--- src/rtl/micro_sequencer.sv ---
// Microcode sequencer: steps micro-addresses, alternates fetch and execute microprograms, dispatches interrupts.
// Optional single-step support is enabled with `define MICRO_SEQUENCER_SINGLE_STEP_EN.
module micro_sequencer #(
  parameter int OPCODE_W = 6,
  parameter int UADDR_W  = 6,
  parameter int HALT_CH  = 6,
  parameter int FETCH_OP = 0,
  parameter int IRQ_OP   = 63
) (
  input  logic                clk,
  input  logic                reset,
  input  logic [OPCODE_W-1:0] instr_opcode,
  input  logic                ucode_end,
  input  logic [HALT_CH-1:0]  halt_req,
  input  logic [HALT_CH-1:0]  halt_busy,
  input  logic                irq,
  input  logic                irq_en,
`ifdef MICRO_SEQUENCER_SINGLE_STEP_EN
  input  logic                step_mode,
  input  logic                step_pulse,
`endif
  output logic [OPCODE_W-1:0] cur_op,
  output logic [UADDR_W-1:0]  uaddr,
  output logic                halted,
  output logic [HALT_CH-1:0]  halt_cause,
  output logic                irq_taken,
  output logic                fault
);

  localparam logic [OPCODE_W-1:0] FETCH     = OPCODE_W'(FETCH_OP);
  localparam logic [OPCODE_W-1:0] IRQ_ENTRY = OPCODE_W'(IRQ_OP);
  localparam logic [UADDR_W-1:0]  UADDR_MAX = '1;

  logic irq_q;
  logic irq_pend;
  logic irq_rise;
  logic step_hold;
  logic fetch_end;
  logic irq_dispatch;

  assign halt_cause = halt_req & halt_busy;
  assign halted     = |halt_cause;
  assign irq_rise   = irq & ~irq_q;
  assign fetch_end  = ucode_end && (cur_op == FETCH);

`ifdef MICRO_SEQUENCER_SINGLE_STEP_EN
  // In step mode the fetch end waits for a step pulse; this is a hold, not a halt.
  assign step_hold = step_mode & ~step_pulse;
`else
  assign step_hold = 1'b0;
`endif

  assign irq_dispatch = ~halted & fetch_end & ~step_hold & irq_pend & irq_en;

  always_ff @(posedge clk or posedge reset) begin
    if (reset) begin
      cur_op    <= FETCH;
      uaddr     <= '0;
      irq_q     <= 1'b0;
      irq_pend  <= 1'b0;
      irq_taken <= 1'b0;
      fault     <= 1'b0;
    end else begin
      irq_q     <= irq;
      irq_taken <= irq_dispatch;
      // A new edge wins over a same-cycle dispatch clear.
      if (irq_rise)
        irq_pend <= 1'b1;
      else if (irq_dispatch)
        irq_pend <= 1'b0;

      if (!halted) begin
        if (ucode_end) begin
          if (cur_op != FETCH) begin
            cur_op <= FETCH;
            uaddr  <= '0;
          end else if (!step_hold) begin
            cur_op <= (irq_pend && irq_en) ? IRQ_ENTRY : instr_opcode;
            uaddr  <= '0;
          end
        end else if (uaddr == UADDR_MAX) begin
          // Runaway microprogram: abort to fetch and flag it permanently.
          cur_op <= FETCH;
          uaddr  <= '0;
          fault  <= 1'b1;
        end else begin
          uaddr <= uaddr + UADDR_W'(1);
        end
      end
    end
  end

endmodule

--- config.mk ---
export PLATFORM = asap7
export DESIGN_NAME = micro_sequencer
export DESIGN_NICKNAME = d
export VERILOG_FILES = /design/src/rtl/micro_sequencer.sv
export SDC_FILE = /design/constraint.sdc
export NUM_CORES = 1
export LEC_CHECK = 0
export BUFFER_PORTS_ARGS = -buffer_cell BUFx4_ASAP7_75t_R
export CAP_MARGIN = 0
export CORE_MARGIN = 2
export CORE_UTILIZATION = 49
export CORNER = TC
export DETAILED_ROUTE_END_ITERATION = 6
export PLACE_DENSITY = 0.87
export REMOVE_ABC_BUFFERS = 1
export SYNTH_ARGS = -nofsm -noshare
export SYNTH_HDL_FRONTEND = slang
export SYNTH_SLANG_ARGS = --single-unit
--- constraint.sdc ---
# times in ps, capacitances in fF
create_clock -name clk -period 240 [get_ports clk]
set_input_delay 36 -clock clk [delete_from_list [all_inputs] [get_ports clk]]
set_output_delay 36 -clock clk [all_outputs]
set_load 2 [all_outputs]
Word level (Yosys, flattened, before mapping)
Cells that the tools add are included.

Bits in registers: 16. Output and inout bits: 21.

Equal/unequal tests: 1. Reduce and logical (&&, ||, !) cells: 9. Add/subtract/negate cells: 1. Muxes and demuxes: 8. Bitwise operators: 8.

Operators by type and width (number): 6-bit 2-to-1 mux (6); 6-bit by 1-bit adder with 6-bit output (second input constant) (1); 6-bit bitwise AND (1); 6-bit equality test (second input constant) (1); 6-bit zero test (1); 6-bit nonzero test (1); 6-bit OR reduction (1); 1-bit bitwise AND (4); 2-bit nonzero test (2); 1-bit NOT (3); 3-bit AND reduction (1); 1-bit logical AND (2); 1-bit 2-to-1 mux (2); 2-bit AND reduction (1).

Depth between registers and ports, before layout
Gate-level depths: netlist of run 1.

Depth in word-level cells: 8. Depth in mapped cells: 6. Gate-level depth less buffers: 5.

Least setup slack after synthesis of run 1
No wires, ideal clock.

Path kind: register to register. Start point: reg uaddr[0]. End point: reg cur_op[0]. Stages on the path, launching flop included: 5. Data required time: 215.9 ps. Path slack: 8.5 ps. Data arrival time: 207.5 ps. Cell sequence: DFFASRHQNx1 > OR4x1 > OA21x2 > OA21x2 > AOI21x1.

Cells in the longest elaborated chain, start to end: 3.

RTL lines: start, declared (line 23) `output logic [UADDR_W-1:0] uaddr,`; start signal, assigned (line 87) `uaddr <= uaddr + UADDR_W'(1);`; 6-bit equality test (line 81) `end else if (uaddr == UADDR_MAX) begin`; 2-bit nonzero test (no source line); 2-bit AND reduction (no source line); end signal, assigned (line 78) `cur_op <= (irq_pend && irq_en) ? IRQ_ENTRY : instr_opcode;`; end, declared (line 22) `output logic [OPCODE_W-1:0] cur_op,`.

Every way passes these cells. A chain may end at the register's enable or synchronous reset.

Worst setup path after layout of run 1
Start point: reg uaddr[0]. End point: out uaddr[0].

No word-level cell between the ends.

==> run metrics, run 1 <==
outcome finished, final reports clean; worst reg2reg startpoint uaddr[2]; share of cells above drive strength 1 49.1%; DP HPWL a little under 300 microns; worst-path maximum fanout 5; Avg Cell Area, Syn approximately 0.14 sq um; Worst setup SP type flop; row cnt 19; GR Overflow Total 0; Final TNS setup 0 ps; drt drc 0; gpl congestion 0.515; Yosys cell types 23; Hold Crit Class in -> reg; antenna cells 0; Reg clk slew, reported paths 29 ps; M3 usage ~9%; r2r endpoint cur_op[5]; Final Hold Viols 0; Buffers on Ports 43; ANT nets after route 0; clock skew 2.78 ps; routing usage on M4 4.07%; WP data required 204 ps; Worst path slowest cell DFFASRHQNx1; vias post-DR 1,137; CP endpoint uaddr[0]; Initial Utilization 51.4%; Worst setup startpoint uaddr[0]; Root Driver BUFx2; Final Power 265 uW; Die ar. between 80 and 90 sq um; Pwr per Cell Area 12,800 mW/mm^2; Worst EP arrival 185 ps; yosys synthesis warning count 1; routed wire length between 300 and 400 microns; postcts setup bufs 0; M2 GRT Util 7.51%; max cap viols 0; Clk Latency, worst-skew pair around 45 ps; clk sinks 16; reg2reg path depth 4; Leakage 17.1 nW; WL/cell 1.62 microns; Syn-to-layout area delta 49.8%; Max clock buf depth 2; Peak Freq 4530 MHz; grt peak-use layer M3; RSZ-0062 raised after global routing no; Finish-stage setup viols 0; vias per cell 5.60; Top delay family on crit path buffers and inverters; GRT Overall Usage under 10%; nets about 190; min-delay src irq; Max rail drop VDD just over 0.007 V; cells after synthesis 97; min cycle time layout around 220 ps; Seq/Total Area, Yosys 43.9%; buffer and inverter count on the worst path 3; pin count of the biggest net entering global routing 17; first-pass GRT wire length around 520 microns; Top Ports 44; reg2reg setup slack about 22 ps; Worst Max-Slew Pin Slew ~130 ps; post-synthesis cell area 13.8 sq um; CTS tree done; register bit total from synthesis 16; critical path class reg -> out; die extent in y just over 9 microns; critical path cell sequence BUFx3 -> INVx1 -> BUFx4; Detailed Route Iter0 Violations 18; delay of the slowest critical-path stage 67 ps; vias in the first global route 1,093; Core ar. 26.9 sq um; fin. max-slew vios 0; Max-slew headroom around three fifths; CTS buffer count 3; total stage count of the critical path 3; DIE WIDTH just over 9 microns; htree depth 1; Setup crit end kind output port; Tcrit/Tclk final around nine tenths; Detailed Routing Iterations Pass 1 3
[power by group]
group	total, mW	internal (mW)	switching, mW
clock network	0.0526	0.0268	0.0259
logic	0.118	0.0642	0.0536
registers	0.0950	0.0834	0.0115
[layer usage]
metal	routed length (microns)	up-vias
M5	25	2
M4	51	22
M1	-	444
M7	0	-
M6	0	0
M2	102	586
M3	149	83
[repair_timing]
action | in CTS | in global routing
endpoints found under the hold margin | 1 | 0
hold buffers | 1 | 0
gates resized for setup | 0 | 0
[final cells by class]
type | instances | area (sq um)
Fill cell | 135 | 6.18
Multi-Input combinational cell | 60 | 6.49
Inverter | 18 | 0.860
Sequential cell | 16 | 6.07
Timing Repair Buffer | 51 | 5.07
Tap cell | 38 | 1.11
Tie cell | 16 | 0.700
Clock buffer | 4 | 0.394
[how the worst min path moves through the flow]
| stage | to | slack [ps] | cells after the start |
|---|---|---|---|
| finish | irq_q | 12 | 2 |
| global route | irq_q | 9 | 2 |
| CTS | irq_q | 11 | 2 |
| detailed placement | irq_q | 49 | 1 |
| global placement | irq_q | 49 | 1 |
| floorplan | irq_q | 26 | 0 |
[sequential cells by signal (all words and copies together), names as in the netlist]
signal,count
uaddr,6
fault,1
irq_q,1
irq_pend,1
irq_taken,1
cur_op,6
[stage by stage]
stage	hold slack [ps]	instances	setup slack (ps)	cell area [sq um]	utilization, %
finish	12.0	203	19.2	20.7	77.0
global route	8.83	203	11.4	20.7	77.0
CTS	11.3	203	18.9	20.7	77.0
detailed placement	49.2	198	21.8	20.2	75.3
global placement	49.2	198	24.1	20.2	75.3
floorplan	25.6	110	8.27	14.1	-
[cell usage after synthesis]
library cell,number,area (sq um)
AND2x2,10,0.875
AND3x1,1,0.0875
AND4x1,2,0.204
AND4x2,1,0.117
AO21x1,4,0.350
AO22x2,3,0.437
AO32x1,2,0.233
AOI21x1,16,1.87
BUFx12f,1,0.262
BUFx3,1,0.0875
DFFASRHQNx1,16,6.07
INVx1,17,0.744
INVx6,1,0.117
NAND2x1,1,0.0875
NOR2x1,2,0.175
NOR2x2,1,0.146
NOR3x2,1,0.292
OA21x2,7,0.714
OAI21x1,3,0.350
OR2x2,2,0.175
OR3x1,2,0.175
OR4x1,2,0.204
TIEHIx1,1,0.0437
[layout by cell type, fill, tap and decap left out, drive strengths merged]
master,Yosys,routed
DFFASRHQN,16,16
AOI21,16,16
AO32,2,2
BUF,2,55
NOR3,1,1
INV,18,18
OA21,7,7
AND3,1,1
OR3,2,2
OR2,2,2
OAI21,3,3
AND4,3,3
AO21,4,4
NOR2,3,3
NAND2,1,1
AND2,10,10
TIEHI,1,16
OR4,2,2
AO22,3,3
[logic make-up after synthesis]
logic type             share of synthesized area, %
AOI/OAI and AO/OA                              28.6
buffers and inverters                          8.76
DFF                                            43.9
other                                         0.317
and+or+nand+nor                                18.4
Note: power is estimated with default switching activity, not from simulation.
==> inputs of run 2 (changes only) <==
- CORE_ASPECT_RATIO: not set -> 0.75
==> run 2 against run 1 <==
Net effect: flip-flop and latch count unchanged; cell count decreased by 4.9%; global-route usage increased by 0.52 points; combinational power decreased by 5%; clock power decreased by 30%; critical path type is now reg -> reg; largest cell class unchanged.
==> run metrics, run 2 (synthesis gave the netlist of run 1 again) <==
Final TNS setup 0 ps (unchanged); Max clock buf depth 2 (unchanged); Top delay family on crit path simple AND/OR/NAND/NOR gates; Peak Freq 4310 MHz (-4.9%); Worst setup SP type flop; hold depth 2 (unchanged); worst reg2reg startpoint cur_op[4]; reg2reg path depth 4 (unchanged); leading cell type in the layout, fill and taps excluded BUFx4; fin util 76.8% (-0.15 points); DP HPWL 316 microns (+9.4%); max cap viols 0 (unchanged); die extent in y 8.60 microns (-7.6%); Worst EP arrival 257 ps (+73 ps); Hold WS 15.3 ps (+3.25 ps); highest-count cells in the layout ignoring fill and taps 43 x BUFx4, 17 x INVx1, 16 x AOI21x1, 16 x DFFASRHQNx1, 16 x TIEHIx1; Setup crit end kind flop; Final Hold Viols 0 (unchanged); vias per cell 5.90 (+5.4%); Max-slew headroom 56.7% (-1.5 points); fin. max-slew vios 0 (unchanged); RSZ-0062 raised after global routing no; nets 186 (-1.6%); critical path class reg -> reg; outcome finished, final reports clean; net switching power 89.2 uW (-2.0%); DIE WIDTH 10.1 microns (+8.8%); Initial Utilization 52.8% (+1.5 points); Setup Slack @ Placement 8.34 ps (-13.5 ps); Leakage 16.4 nW (-4.5%); cell-internal power 158 uW (-9.5%); Largest regs cur_op: 6 flops, uaddr: 6 flops; Finish-stage setup viols 0 (unchanged); DR WL M3 178 microns (+19%); WL/cell 1.86 microns (+15%); CTS buffer count 3 (unchanged); min cycle time layout 232 ps (+11.4 ps); CTS tree done; worst-path maximum fanout 8 (+3); routed wire length 359 microns (+9.5%); htree depth 1 (unchanged); sw frac 36.1% (+1.8 points); Hold Crit Class in -> reg; total stage count of the critical path 4 (+1); Core ar. 26.1 sq um (-2.8%); share of cells above drive strength 1 47.8% (-1.3 points); Clk Latency, worst-skew pair 44 ps (about the same); WP data required 265 ps (+61 ps); Comb power frac 45.5% (+1.1 points); buffer and inverter count on the worst path 0 (-3); r2r endpoint cur_op[0]; Buffers on Ports 43 (unchanged); clock network power share 14.8% (-5.0 points); delay of the slowest critical-path stage 69 ps (+2 ps); Syn-to-layout area delta 45.4%; Detailed Routing Iterations Pass 1 2 (-1); antenna cells 0 (unchanged); row cnt 16 (-3); Final Power 247 uW (-6.9%); vias post-DR 1,139 (+0.18%); Top Ports 44 (unchanged); hold path endpoint irq_q; Die ar. 87.1 sq um (+0.51%); clock skew 3.64 ps (+0.864 ps); ANT nets after route 0 (unchanged); GRT Overall Usage 5.28% (+0.52 points); min-delay src irq; Max rail drop VDD 0.00277 V (-61%); Detailed Route Iter0 Violations 7 (-11); Worst path slowest cell AND4x1; critical path cell sequence AND4x1 -> AND4x1 -> AOI21x1 -> AOI21x1; vias in the first global route 1,145 (+4.8%); GR Overflow Total 0 (unchanged); sequential power share 39.7% (+3.9 points); gpl congestion 0.495 (-3.9%); WL M2 110 microns (+7.8%); drt drc 0 (unchanged); Reg clk slew, reported paths 28 ps (-2 ps); pin count of the biggest net entering global routing 17 (unchanged); first-pass GRT wire length 587 microns (+12%); Tcrit/Tclk final 96.7% (+4.7 points); Pwr per Cell Area 12,300 mW/mm^2 (-4.1%); reg2reg setup slack 8 ps (-14 ps); clk sinks 16 (unchanged); Root Driver BUFx2; Final WS setup 7.86 ps (-11.4 ps); Worst Max-Slew Pin Slew 139 ps (+4.79 ps); wire length on M4 38 microns (-25%)
[run 2: cell count changes in the layout (fill, tap and decap cells not counted)]
cell / change
BUFx8: -1
BUFx3: -3
[run 2: per-stage QoR]
step	instance area, sq um	std cells
floorplan	14.1	110
global placement	19.8	189
detailed placement	19.8	189
CTS	20.1	193
global route	20.1	193
finish	20.1	193
[run 2: how the worst max path moves through the flow]
stage	start	to	slack, ps
final	cur_op[4]	cur_op[0]	8
after global routing	cur_op[2]	cur_op[1]	2
after floorplan	uaddr[0]	cur_op[0]	8
after CTS	cur_op[4]	cur_op[0]	9
after global placement	cur_op[2]	cur_op[1]	13
after detailed placement	cur_op[2]	cur_op[0]	8
[run 2: metal layers]
metal	global-route usage [%]	share of wire, %	up-vias
M7	0	0	-
M6	0	0	0
M5	2.49	8.6	0
M4	2.71	11	38
M3	10.5	50	88
M2	10.0	31	576
M1	-	-	437
[run 2: layout make-up]
class                           count  area [sq um]
Timing Repair Buffer               48          4.81
Tap cell                           32         0.933
Inverter                           18         0.860
Fill cell                         137          6.05
Sequential cell                    16          6.07
Tie cell                           16         0.700
Clock buffer                        3         0.219
Multi-Input combinational cell     60          6.49
[run 2: power groups by stage]
stage | sequential (mW) | clock [mW] | combinational, mW
after floorplan | 0.100 | 0 | 0.0600
after CTS | 0.0979 | 0.0370 | 0.114
final | 0.0980 | 0.0367 | 0.112
after global routing | 0.0989 | 0.0390 | 0.118
after detailed placement | 0.100 | 0 | 0.113
after global placement | 0.0991 | 0 | 0.112
[run 2: repair_timing]
item                                   CTS  global route
setup buffers                            0             0
endpoints found under the hold margin    1             0
hold buffers                             1             0
gates resized for setup                  0             0
==> inputs of run 3 (changes only) <==
- MAX_ROUTING_LAYER: not set -> M5
==> run 3 against run 2 <==
Net effect: sequential share of layout area is the same; cell area is the same; non-clock buffer count is the same; via count shrank 1.4%; power shrank 0.14%; critical path depth is the same; combinational power is essentially flat; hold slack lost 0.77 ps; count of clock-buffer cells in the layout is the same.
==> run metrics, run 3 (synthesis gave the netlist of run 1 again) <==
critical path class reg -> reg; htree depth 1 (unchanged); fillcell total 126 (-8.0%); Final Hold Viols 0 (unchanged); sequential power share 39.8% (about the same); Worst Max-Slew Pin Slew 136 ps (-2.84 ps); Detailed Route Iter0 Violations 25 (+18); RSZ-0062 raised after global routing no; GRT Overall Usage 6.66% (+1.4 points); first-pass GRT wire length 564 microns (-3.9%); Root Driver BUFx2; min cycle time layout 229 ps (-3.14 ps); fin. max-slew vios 0 (unchanged); Peak Freq 4370 MHz (+1.4%); die extent in y 8.60 microns (unchanged); Setup Slack @ Placement 11.9 ps (+3.56 ps); clock network power share 14.9% (about the same); cell-internal power 158 uW (about the same); Hold WS 14.5 ps (-0.775 ps); Initial Utilization 52.8% (unchanged); worst-path maximum fanout 8 (unchanged); nets 186 (unchanged); outcome finished, final reports clean; Pwr per Cell Area 12,300 mW/mm^2 (-0.14%); Clk Latency, worst-skew pair 43 ps (about the same); Core ar. 26.1 sq um (unchanged); post_cts resized 0 (unchanged); Final Power 247 uW (-0.14%); Top Ports 44 (unchanged); area of the multi-input gates 6.49 sq um (unchanged); net switching power 88.9 uW (-0.37%); leading cell type in the layout, fill and taps excluded BUFx4; max cap viols 0 (unchanged); Buffers on Ports 43 (unchanged); Worst EP arrival 255 ps (-2 ps); drt drc 0 (unchanged); Setup crit end kind flop; highest-count cells in the layout ignoring fill and taps 43 x BUFx4, 17 x INVx1, 16 x AOI21x1, 16 x DFFASRHQNx1, 16 x TIEHIx1; FF+latch area 6.07 sq um (unchanged); pin count of the biggest net entering global routing 17 (unchanged); Final Non-Filler Cells 193 (unchanged); Max clock buf depth 2 (unchanged); Final TNS setup 0 ps (unchanged); Max rail drop VDD 0.00260 V (-6.3%); ANT nets after route 0 (unchanged); vias per cell 5.82 (-1.4%); vias post-DR 1,123 (-1.4%); Largest regs cur_op: 6 flops, uaddr: 6 flops; GR Overflow Total 0 (unchanged); vias in the first global route 1,180 (+3.1%); CTS tree done; Final WS setup 11.0 ps (+3.14 ps); Reg clk slew, reported paths 27 ps (about the same); Tcrit/Tclk final 95.4% (-1.3 points); clock skew 2.99 ps (-0.648 ps); Hold Crit Class in -> reg; gpl congestion 0.562 (+14%); Die ar. 87.1 sq um (unchanged); share of cells above drive strength 1 47.8% (unchanged); clk sinks 16 (unchanged); WP data required 266 ps (about the same); Detailed Routing Iterations Pass 1 2 (unchanged); Finish-stage setup viols 0 (unchanged); WL/cell 1.80 microns (-3.3%); Worst setup SP type flop; Syn-to-layout area delta 45.4% (unchanged); DIE WIDTH 10.1 microns (unchanged); CTS buffer count 3 (unchanged); Max-slew headroom 57.6% (+0.89 points); Comb power frac 45.3% (-0.2 points); sw frac 36.0% (-0.081 points); row cnt 16 (unchanged); Placed Cells 189 (unchanged); antenna cells 0 (unchanged); routed wire length 347 microns (-3.3%); Leakage 16.4 nW (unchanged); DP HPWL 302 microns (-4.4%)
==> run 3: cell counts in the layout (fill, tap and decap cells not counted) <==
Identical to the previous run, type by type.
==> run 3: metal layers <==
layer | routed length, microns | track usage [%]
M2 | 105 | 9.03
M3 | 167 | 9.94
M4 | 35 | 3.04
M5 | 39 | 3.15
M6 | 0 | -
M7 | 0 | -
==> run 3: cell type report <==
cell class,count,area share [%]
clock buffer,3,1.09
inverter,18,4.28
multi-input combinational,60,32.3
sequential,16,30.2
tap,32,4.65
tie,16,3.49
timing repair buffer,48,24.0
==> run 3: stage by stage <==
stage               util (%)  cell area, sq um
detailed placement      75.7              19.8
floorplan                  -              14.1
global placement        75.7              19.8
global route            76.8              20.1
finish                  76.8              20.1
CTS                     76.8              20.1
==> run 3: worst max-delay path, stage by stage, from the launching register on <==
cell and delay [ps]:
DFFASRHQNx1 68, AND4x1 37, AND4x1 69, AOI21x1 22, AOI21x1 15
==> run 3: final timing paths <==
path	startpoint	to	slack [ps]	cells past startpoint
setup / recovery	cur_op[4]	cur_op[2]	11	4
hold / removal	irq	irq_q	15	2
setup reg to reg	cur_op[4]	cur_op[2]	11	4
hold reg to reg	fault	fault	54	1
max in group asynchronous	reset	irq_pend	185	2
min in group asynchronous	reset	irq_taken	28	2
==> run 3: power by group through the flow <==
stage	clock (mW)	combinational [mW]	sequential, mW
final	0.0367	0.112	0.0982
after global routing	0.0392	0.118	0.0992
after CTS	0.0365	0.113	0.0982
after detailed placement	0	0.113	0.100
after global placement	0	0.112	0.0991
after floorplan	0	0.0600	0.100
==> run 3: what timing repair did <==
action,4_1_cts,5_1_grt
setup endpoints to repair,0,0
setup buffers,0,0
hold buffers,1,0
endpoints found under the hold margin,1,0
